==> config.mk <==
export PLATFORM = asap7
export DESIGN_NAME = cdc_pulse_scheduler
export DESIGN_NICKNAME = d
export VERILOG_FILES = /design/src/rtl/cdc_pulse_scheduler.sv
export SDC_FILE = /design/constraint.sdc
export NUM_CORES = 1
export LEC_CHECK = 0
export BUFFER_PORTS_ARGS = -buffer_cell BUFx2_ASAP7_75t_R
export CAP_MARGIN = 0
export CORE_MARGIN = 0.75
export CORE_UTILIZATION = 55
export CORNER = BC
export CTS_CLUSTER_SIZE = 28
export DETAILED_ROUTE_END_ITERATION = 16
export PLACE_DENSITY = 0.76
export SKIP_LAST_GASP = 1
export SLEW_MARGIN = 20
export SYNTH_ARGS = -nofsm -noshare
export SYNTH_HDL_FRONTEND = slang
export SYNTH_SLANG_ARGS = --single-unit
==> constraint.sdc <==
# times in ps, capacitances in fF
create_clock -name i_clk -period 350 [get_ports i_clk]
set_input_delay 35 -clock i_clk [delete_from_list [all_inputs] [get_ports i_clk]]
set_output_delay 35 -clock i_clk [all_outputs]
set_load 5 [all_outputs]
==> src/rtl/cdc_pulse_scheduler.sv <==
// cdc_pulse_scheduler
//   Fast-domain front end for a toggle-based fast-to-slow pulse CDC. Counts
//   single-cycle events from N_REQ requesters, shares the single CDC channel
//   among them round-robin, and keeps issued pulses at least MIN_GAP cycles
//   apart so the slow side never sees two toggles merge.
// Ports
//   i_clk      fast clock, the only clock of the block
//   i_rst_n    asynchronous active-low reset (release is synchronised here)
//   i_req      per-requester event, one event per high cycle
//   i_en       1 = issuing allowed; 0 = hold issues (counting and gap continue)
//   i_ovf_clr  clears the sticky overflow flags
//   o_pulse    registered single-cycle pulse to the CDC
//   o_id       requester served by the latest pulse, held until the next one
//   o_pend     bit i set while requester i has pending events
//   o_ovf      sticky: an event of requester i was dropped at saturation
module cdc_pulse_scheduler #(
  parameter int N_REQ   = 4,
  parameter int CNT_W   = 4,
  parameter int MIN_GAP = 8,
  localparam int ID_W   = $clog2(N_REQ)
) (
  input  logic             i_clk,
  input  logic             i_rst_n,
  input  logic [N_REQ-1:0] i_req,
  input  logic             i_en,
  input  logic             i_ovf_clr,
  output logic             o_pulse,
  output logic [ID_W-1:0]  o_id,
  output logic [N_REQ-1:0] o_pend,
  output logic [N_REQ-1:0] o_ovf
);

  // MIN_GAP=1 needs no countdown, but keep the register at least one bit wide.
  localparam int                GAP_W      = (MIN_GAP > 1) ? $clog2(MIN_GAP) : 1;
  localparam logic [CNT_W-1:0]  CNT_MAX    = {CNT_W{1'b1}};
  localparam logic [GAP_W-1:0]  GAP_RELOAD = GAP_W'(MIN_GAP - 1);
  localparam logic [ID_W-1:0]   RR_INIT    = ID_W'(N_REQ - 1);

  logic [1:0]       rst_sync_q;
  logic             rst_core_n_s;
  logic [CNT_W-1:0] cnt_q [N_REQ];
  logic [CNT_W-1:0] cnt_d [N_REQ];
  logic [GAP_W-1:0] gap_q, gap_d;
  logic [ID_W-1:0]  rr_q, rr_d;
  logic [ID_W-1:0]  id_q, id_d;
  logic             pulse_q, pulse_d;
  logic [N_REQ-1:0] ovf_q, ovf_d;
  logic [N_REQ-1:0] pend_s;
  logic [N_REQ-1:0] dec_s;
  logic [N_REQ-1:0] ovf_set_s;
  logic [ID_W-1:0]  winner_s;
  logic             found_s;
  logic             issue_s;

  // Index k steps after base, wrapping at N_REQ (works for non-power-of-2 N_REQ).
  function automatic logic [ID_W-1:0] rr_index(input logic [ID_W-1:0] base, input int k);
    int sum;
    sum = int'(base) + k;
    return ID_W'(sum % N_REQ);
  endfunction

  // Reset synchroniser: assertion is immediate, release is aligned to i_clk.
  always_ff @(posedge i_clk or negedge i_rst_n) begin
    if (!i_rst_n) begin
      rst_sync_q <= 2'b00;
    end else begin
      rst_sync_q <= {rst_sync_q[0], 1'b1};
    end
  end

  assign rst_core_n_s = rst_sync_q[1];

  // Pending flags straight from the registered counts.
  always_comb begin
    pend_s = {N_REQ{1'b0}};
    for (int i = 0; i < N_REQ; i++) begin
      pend_s[i] = (cnt_q[i] != {CNT_W{1'b0}});
    end
  end

  // Round-robin search starting just after the last granted requester.
  always_comb begin
    found_s  = 1'b0;
    winner_s = rr_q;
    for (int k = 1; k <= N_REQ; k++) begin
      if (!found_s && pend_s[rr_index(rr_q, k)]) begin
        found_s  = 1'b1;
        winner_s = rr_index(rr_q, k);
      end else begin
        found_s  = found_s;
      end
    end
  end

  assign issue_s = i_en && (gap_q == {GAP_W{1'b0}}) && found_s;

  // Next-state for pulse, id, pointer, gap timer, counters and overflow flags.
  always_comb begin
    pulse_d   = issue_s;
    id_d      = issue_s ? winner_s : id_q;
    rr_d      = issue_s ? winner_s : rr_q;
    ovf_set_s = {N_REQ{1'b0}};
    dec_s     = {N_REQ{1'b0}};

    if (issue_s) begin
      gap_d = GAP_RELOAD;
    end else if (gap_q != {GAP_W{1'b0}}) begin
      gap_d = gap_q - GAP_W'(1);
    end else begin
      gap_d = gap_q;
    end

    for (int i = 0; i < N_REQ; i++) begin
      cnt_d[i] = cnt_q[i];
      dec_s[i] = issue_s && (winner_s == ID_W'(i));
      // An event arriving on the grant edge replaces the one being issued.
      case ({i_req[i], dec_s[i]})
        2'b10: begin
          if (cnt_q[i] == CNT_MAX) begin
            ovf_set_s[i] = 1'b1;
          end else begin
            cnt_d[i] = cnt_q[i] + CNT_W'(1);
          end
        end
        2'b01:   cnt_d[i] = cnt_q[i] - CNT_W'(1);
        default: cnt_d[i] = cnt_q[i];
      endcase
    end

    // A new overflow in the same cycle as a clear keeps its flag set.
    ovf_d = (i_ovf_clr ? {N_REQ{1'b0}} : ovf_q) | ovf_set_s;
  end

  // State registers.
  always_ff @(posedge i_clk or negedge rst_core_n_s) begin
    if (!rst_core_n_s) begin
      pulse_q <= 1'b0;
      id_q    <= {ID_W{1'b0}};
      rr_q    <= RR_INIT;
      gap_q   <= {GAP_W{1'b0}};
      ovf_q   <= {N_REQ{1'b0}};
      for (int i = 0; i < N_REQ; i++) begin
        cnt_q[i] <= {CNT_W{1'b0}};
      end
    end else begin
      pulse_q <= pulse_d;
      id_q    <= id_d;
      rr_q    <= rr_d;
      gap_q   <= gap_d;
      ovf_q   <= ovf_d;
      for (int i = 0; i < N_REQ; i++) begin
        cnt_q[i] <= cnt_d[i];
      end
    end
  end

  assign o_pulse = pulse_q;
  assign o_id    = id_q;
  assign o_pend  = pend_s;
  assign o_ovf   = ovf_q;

endmodule
==> impl_metrics.toml, run 1 <==
[timing]
setup_viol = 0
maxSlewHeadroom = 0.437
finalHoldViolCount = 0
final.setup.worst_slack_ps = 44.3
fin_skew_ps = 3.14
max_freq_mhz = 3270
timing.final.crit_share = 0.873
grt_setup_unrepaired = "no"
drv_slew = 0
tns_ps = 0
worst_slew_pin_slew_ps = 180
hold_ws_ps = 10.6
period_minus_slack_ps = 306

[pwr]
switching_power_mw = 0.302
clockPowerShare = 0.104
combPwrFrac = 0.526
p_int_mw = 0.398
finalPower_mw = 0.699
power.density_mw_per_mm2 = 22100
p_leak_nw = 16.2
p_seq_frac = 0.370
vdd_drop_max_mv = 4.34
p_sw_frac = 0.431

[critical_path]
critPathCaptureType = "flop"
cp_max_fo = 9
timing.rr.start = "cnt_q[1]"
crit_start = "cnt_q[1]"
start_kind = "flop"
required_ps = 373
worstSetupPathType = "reg -> reg"
worstPathArrival_ps = 329

[detailed_routing]
initialDrtViolationCount = 14
drc = 0
vias = 1850
via_per_inst = 6.23
ant_nets = 0
avgRoutedWirePerCell_um = 1.46
dr.pass1.iters = 2
routed_wl_um = 434

[placed_design]
placed_cells = 289
dpl_worst_slack_ps = 50.5
place.gp.congestion = 0.559
place_area_um2 = 30.9
portBuffers = 18
place_hpwl_um = 334

[global_routing]
grt_max_degree = 29
grt_pass1_wl_um = 751
track_usage = 0.0844
overflow = 0
grt_pass1_vias = 1714

[final_layout]
area_delta_synth_final_pct = 17.4
final_core_util = 0.672
stdcell_count = 297
drive_above_1_share = 0.279
fin_nets = 260
num_antenna_cells = 0
final_area_um2 = 31.6

[synth]
synth_area_leaders = "DFFASRHQNx1, INVx1, AO21x1"
async_flop_share = 1.00
yosys.area.top_type_share = 0.423
synth.most_common_cell = "INVx1"
synthFlopType = "DFFASRHQNx1"
synthTopCellsByCount = "INVx1, DFFASRHQNx1, AO21x1, NAND2x1"
ys_seq_elements = 30
yosysWarnings = 1
ys_types = 35
synth_top_area_cell = "DFFASRHQNx1"
synth_seq_area_share = 0.423
synthCells = 191
synth_area_per_cell_um2 = 0.141
syn-cell-area_um2 = 26.9

[clock_tree]
clkTransAtPathRegs_ps = 20
cts_max_level = 2
clockRootBuffer = "BUFx2"
numCtsBuffers = 5
cts_setup_buffers = 0
cts_max_path_buffers = 2
cts_sinks = 30
cts_tree = "done"
clock_latency_ps = 36
ctsHoldBuffers = 2
cts.repair.resized = 0

[floorplanning]
initial_core_util = 0.572
dieArea_um2 = 72.2
rows = 25
coreArea_um2 = 47.0
io_pins = 19
die_y_um = 8.50
die_x_um = 8.50

[status]
status = "complete, no violations"

[run]
drv_cap = 0

[hold_path]
min_path_type = "in -> async"
[cells in the final DEF (no fill, tap or decap), types with 2 or more instances in the layout]
| cell type | instances |
|---|---|
| OR3x1 | 9 |
| DFFASRHQNx1 | 30 |
| TIEHIx1 | 31 |
| XNOR2x2 | 4 |
| AO32x1 | 3 |
| AOI21x1 | 2 |
| BUFx3 | 3 |
| AND4x1 | 7 |
| AND2x2 | 6 |
| NOR2x1 | 3 |
| AOI22x1 | 2 |
| OAI22x1 | 8 |
| OR2x2 | 9 |
| NAND2x1 | 10 |
| BUFx2 | 25 |
| FAx1 | 4 |
| OAI21x1 | 8 |
| OA211x2 | 3 |
| INVx1 | 34 |
| AO21x1 | 14 |
| AND3x1 | 7 |
| XNOR2x1 | 2 |
| OA21x2 | 9 |
| AOI211x1 | 2 |
| AND4x2 | 2 |
[worst max-delay path: stages, from the launching register on]
cell and delay, ps:
DFFASRHQNx1 56, AND4x1 37, OR3x1 18, OA21x2 18
AOI21x1 27, NAND2x1 32, INVx2 15, FAx1 50
INVx1 9, AO21x1 12, OA21x2 16
[sequential cells by signal, indices dropped and copies added, names as in the netlist]
| register | flops |
|---|---|
| o_pulse | 1 |
| gap_q | 3 |
| o_ovf | 4 |
| cnt_q | 16 |
| o_id | 2 |
| rst_sync_q | 2 |
| rr_q | 2 |
[final cells by class]
cell class              count  area (um2)
well taps                  50        1.46
repair buffers             23        1.72
tie cells                  31        1.36
fillers                   266        15.4
flip-flops and latches     30        11.4
clock buffers               6       0.539
multi-input cells         121        13.5
inverters                  36        1.69
[worst paths after layout]
check / cells past startpoint / slack (ps) / to
setup / recovery: 10 / 44 / cnt_q[5]
hold / removal: 3 / 11 / rst_sync_q[0]
setup reg to reg: 10 / 44 / cnt_q[5]
hold reg to reg: 1 / 32 / rst_sync_q[1]
max in group asynchronous: 1 / 211 / rr_q[1]
min in group i_clk: 2 / 11 / o_ovf[3]
[per-layer routing]
layer | up-vias | share of wire | wire [um] | GRT usage
M4 | 16 | 0.083 | 36 | 0.0263
M6 | 0 | 0 | 0 | 0
M2 | 1018 | 0.38 | 165 | 0.194
M1 | 715 | - | - | -
M5 | 0 | 0.028 | 12 | 0.0257
M7 | - | 0 | 0 | 0
M3 | 101 | 0.51 | 220 | 0.167
[cells by family after synthesis]
family | after synthesis | share of synthesized area
buffers and inverters | 39 | 0.0753
AND/OR/NAND/NOR | 58 | 0.209
XOR/XNOR | 6 | 0.0368
other | 1 | 0.00163
flip-flops | 30 | 0.423
adder cells (fa/ha/maj) | 4 | 0.0303
AO/OA/AOI/OAI | 53 | 0.225
[power by group through the flow]
stage | Combinational (mW) | Clock [mW] | Sequential [mW]
after floorplan | 0.327 | 0 | 0.257
after global placement | 0.363 | 0 | 0.262
after detailed placement | 0.366 | 0 | 0.262
after CTS | 0.367 | 0.0744 | 0.259
after global routing | 0.386 | 0.0785 | 0.263
final | 0.368 | 0.0729 | 0.259
Note: power is estimated with default switching activity, not from simulation.
==> run 2: changes to the inputs <==
Clock period 350 ps to 340 ps, I/O delays scaled along.
==> run 2 against run 1 <==
Effect of this change:
- design area is essentially flat
- final cell count up 0.34%
- critical path depth did not move
- sequential share of layout area is essentially flat
- non-clock buffer count unchanged
- clock skew decreased by 0.38 ps
- sequential cell count stayed put
- global-route usage is essentially flat
- worst setup slack got worse by 15 ps
- first-iteration DRC count grew to 2.9 times the previous value
==> impl_metrics.toml, run 2 (synthesis gave the netlist of run 1 again) <==
[pwr]
vdd_drop_max_mv = 3.38
p_seq_frac = 0.370
switching_power_mw = 0.311
combPwrFrac = 0.532
clockPowerShare = 0.098
p_int_mw = 0.407
power.density_mw_per_mm2 = 22700
p_leak_nw = 16.1
p_sw_frac = 0.433

[critical_path]
start_kind = "flop"
required_ps = 362
timing.rr.start = "cnt_q[4]"
cp.depth = 10
critPathSlowestCell = "DFFASRHQNx1"
critPathCaptureType = "flop"
cp_max_fo = 8
ff2ff_path_depth = 10
cp_cell_sequence = "AND4x2 -> AND4x2 -> OR2x6 -> AO21x1 -> NOR2x2 -> AND2x2 -> FAx1 -> AND2x2 -> AO32x1 -> XNOR2x1"
worstReg2RegEnd = "cnt_q[2]"
path_buf_inv = 0
reg2reg_slack_ps = 29
worstPathArrival_ps = 333
cp_top_family = "simple AND/OR/NAND/NOR gates"
worstSetupPathType = "reg -> reg"
slowest_delay_ps = 55

[clock_tree]
cts_tree = "done"
clockRootBuffer = "BUFx2"
cts.repair.resized = 0
cts_max_path_buffers = 2
cts_max_level = 2
clock_latency_ps = 36
cts_setup_buffers = 0
ctsHoldBuffers = 2
cts_sinks = 30
clkTransAtPathRegs_ps = 20
numCtsBuffers = 5

[floorplanning]
coreArea_um2 = 47.0
initial_core_util = 0.572
dieArea_um2 = 72.2
die_y_um = 8.50
rows = 25
io_pins = 19
die_x_um = 8.50

[hold_path]
min_to = "o_ovf[3]"
min_path_type = "in -> reg"
whs_path_depth = 2
min_from = "i_ovf_clr"

[placed_design]
place_area_um2 = 30.9
portBuffers = 18
place.gp.congestion = 0.569
placed_cells = 289
place_hpwl_um = 329

[timing]
max_freq_mhz = 3210
worst_slew_pin_slew_ps = 172
period_minus_slack_ps = 311
finalHoldViolCount = 0
setup_viol = 0
tns_ps = 0
grt_setup_unrepaired = "no"
drv_slew = 0
fin_skew_ps = 2.77
maxSlewHeadroom = 0.462
hold_ws_ps = 9.22
timing.final.crit_share = 0.915

[detailed_routing]
drc = 0
dr.pass1.iters = 4
vias = 1877
initialDrtViolationCount = 40
ant_nets = 0
avgRoutedWirePerCell_um = 1.43
via_per_inst = 6.30
routed_wl_um = 425

[global_routing]
track_usage = 0.0843
overflow = 0
grt_pass1_vias = 1768
grt_pass1_wl_um = 746
grt_max_degree = 29

[final_layout]
area_delta_synth_final_pct = 17.3
num_antenna_cells = 0
largest_reg_flops = 16
regMostFlops = "cnt_q"
stdcell_count = 298
fin_nets = 260
layout_commonest_cell = "INVx1"
final_area_um2 = 31.6
drive_above_1_share = 0.282
final_core_util = 0.672
fill_cells = 262
layout_common_cells = "INVx1, TIEHIx1, DFFASRHQNx1"

[status]
status = "complete, no violations"

[run]
drv_cap = 0
==> run 2: cell count changes in the layout (fill, tap and decap cells not counted), sizes merged <==
cell,before,now
BUF,29,30
==> run 2: layout make-up <==
type / count / area [um2] / area share
multi-input combinational: 121 / 13.5 / 0.427
sequential: 30 / 11.4 / 0.360
timing repair buffer: 23 / 1.72 / 0.0545
inverter: 36 / 1.69 / 0.0536
tap: 50 / 1.46 / 0.0462
tie: 31 / 1.36 / 0.0429
clock buffer: 7 / 0.510 / 0.0162
==> run 2: worst max-delay path by stage <==
stage	end	from
floorplan	cnt_q[2]	cnt_q[4]
global placement	cnt_q[2]	cnt_q[4]
detailed placement	cnt_q[2]	cnt_q[4]
CTS	cnt_q[2]	cnt_q[4]
global route	cnt_q[2]	cnt_q[4]
finish	cnt_q[2]	cnt_q[4]
==> run 2: power by group through the flow <==
stage | sequential [mW] | combinational, mW | clock, mW
after floorplan | 0.265 | 0.336 | 0
after global placement | 0.268 | 0.379 | 0
after detailed placement | 0.269 | 0.381 | 0
after CTS | 0.265 | 0.382 | 0.0713
after global routing | 0.270 | 0.402 | 0.0759
final | 0.266 | 0.382 | 0.0705
==> run 2: stage by stage <==
step,setup WS [ps],power (mW)
floorplan,50.1,0.601
global placement,37.0,0.647
detailed placement,33.7,0.650
CTS,29.6,0.719
global route,19.0,0.748
finish,28.9,0.718
==> run 2: routing by layer <==
layer	track usage	share of wire	wire, um	vias to the layer above
M1	-	-	-	714
M2	0.192	0.38	163	1038
M3	0.163	0.48	205	108
M4	0.0310	0.10	43	17
M5	0.0282	0.031	13	0
M6	0	0	0	0
M7	0	0	0	-
==> run 3: changes to the inputs <==
Settings changed: CORE_UTILIZATION 55 to 30, PLACE_DENSITY 0.76 to unset.
==> run 3 against run 2 <==
Effect of this change:
- worst setup slack worse by 3.2 ps
- total power up 4.4%
- register-to-register slack worse by 3 ps
- fmax down 1.0%
- combinational power about the same
- critical path type unchanged
- largest cell class unchanged
- highest routed layer unchanged
==> impl_metrics.toml, run 3 (synthesis gave the netlist of run 1 again) <==
[timing]
max_freq_mhz = 3180
tns_ps = 0
timing.final.crit_share = 0.924
worst_slew_pin_slew_ps = 62.2
period_minus_slack_ps = 314
finalHoldViolCount = 0
setup_viol = 0
fin_skew_ps = 3.16
grt_setup_unrepaired = "no"
maxSlewHeadroom = 0.806
drv_slew = 0

[detailed_routing]
vias = 1865
routed_wl_um = 449
drc = 0
initialDrtViolationCount = 31
ant_nets = 0
via_per_inst = 5.86
avgRoutedWirePerCell_um = 1.41
dr.pass1.iters = 2

[placed_design]
place_area_um2 = 31.5
place_hpwl_um = 359
place.gp.congestion = 0.534
portBuffers = 18
placed_cells = 308

[final_layout]
area_delta_synth_final_pct = 20.9
fin_nets = 261
final_area_um2 = 32.5
regMostFlops = "cnt_q"
drive_above_1_share = 0.288
layout_common_cells = "INVx1, TIEHIx1, DFFASRHQNx1"
stdcell_count = 318
layout_commonest_cell = "INVx1"
final_core_util = 0.375
num_antenna_cells = 0
largest_reg_flops = 16

[floorplanning]
rows = 34
coreArea_um2 = 86.8
dieArea_um2 = 120
initial_core_util = 0.310
die_y_um = 11.0
io_pins = 19
die_x_um = 11.0

[clock_tree]
cts_sinks = 30
cts_max_level = 2
cts_max_path_buffers = 2
cts.repair.resized = 0
clockRootBuffer = "BUFx2"
cts_tree = "done"
clock_latency_ps = 37
clkTransAtPathRegs_ps = 22
numCtsBuffers = 5

[critical_path]
ff2ff_path_depth = 10
cp_max_fo = 8
start_kind = "flop"
worstSetupPathType = "reg -> reg"
required_ps = 363
critPathCaptureType = "flop"
worstPathArrival_ps = 337

[global_routing]
overflow = 0
grt_pass1_wl_um = 743
grt_pass1_vias = 1695
grt_max_degree = 21
track_usage = 0.0483

[hold_path]
min_path_type = "in -> reg"
whs_path_depth = 2

[pwr]
p_leak_nw = 16.5
power.density_mw_per_mm2 = 23100
vdd_drop_max_mv = 3.69

[status]
status = "complete, no violations"

[run]
drv_cap = 0
-- run 3: changes by cell type in the layout (fill, tap and decap cells not counted), sizes merged --
| cell | change |
|---|---|
| BUF | +2 |
-- run 3: final cells by class --
type	count	area, um2
well taps	68	1.98
repair buffers	24	1.81
fillers	444	54.2
clock buffers	8	0.846
inverters	36	1.69
flip-flops and latches	30	11.4
multi-input cells	121	13.5
tie cells	31	1.36
-- run 3: through the flow --
| step | hold WS (ps) | setup WS, ps | power (mW) |
|---|---|---|---|
| 2_1_floorplan | 17.1 | 50.1 | 0.601 |
| 3_3_place_gp | 27.4 | 35.6 | 0.649 |
| 3_5_place_dp | 27.5 | 31.0 | 0.650 |
| 4_1_cts | 7.11 | 26.2 | 0.754 |
| 5_1_grt | 5.36 | 17.0 | 0.780 |
| 6_report | 7.90 | 25.8 | 0.750 |
-- run 3: worst max-delay path: stages, from the launching register on --
cell and delay, ps:
DFFASRHQNx1 55, AND4x2 38, AND4x2 31, OR2x6 21, AO21x1 33, NOR2x2 23, AND2x2 21, FAx1 18
AND2x2 20, AO32x1 21, XNOR2x1 16
-- run 3: worst paths after layout --
path,startpoint,end,slack [ps]
setup / recovery,cnt_q[4],cnt_q[2],26
hold / removal,i_ovf_clr,o_ovf[3],8
setup reg to reg,cnt_q[4],cnt_q[2],26
hold reg to reg,rst_sync_q[0],rst_sync_q[1],31
max in group asynchronous,rst_sync_q[1],cnt_q[5],247
min in group asynchronous,i_rst_n,rst_sync_q[0],9
-- run 3: layer usage --
metal	global-route usage	routed length (um)
M2	0.103	180
M6	0	0
M3	0.0971	226
M7	0	0
M4	0.0169	29
M5	0.0179	13
-- run 3: power by group --
part / total, mW / switching (mW) / internal [mW]
Clock: 0.103 / 0.0470 / 0.0564
Sequential: 0.264 / 0.0608 / 0.204
Combinational: 0.382 / 0.207 / 0.176
-- run 3: timing repair --
action | 4_1_cts | 5_1_grt
endpoints found under the hold margin | 2 | 0
hold buffers | 2 | 0
endpoints found under the setup margin | 0 | 0
setup buffers | 0 | 0
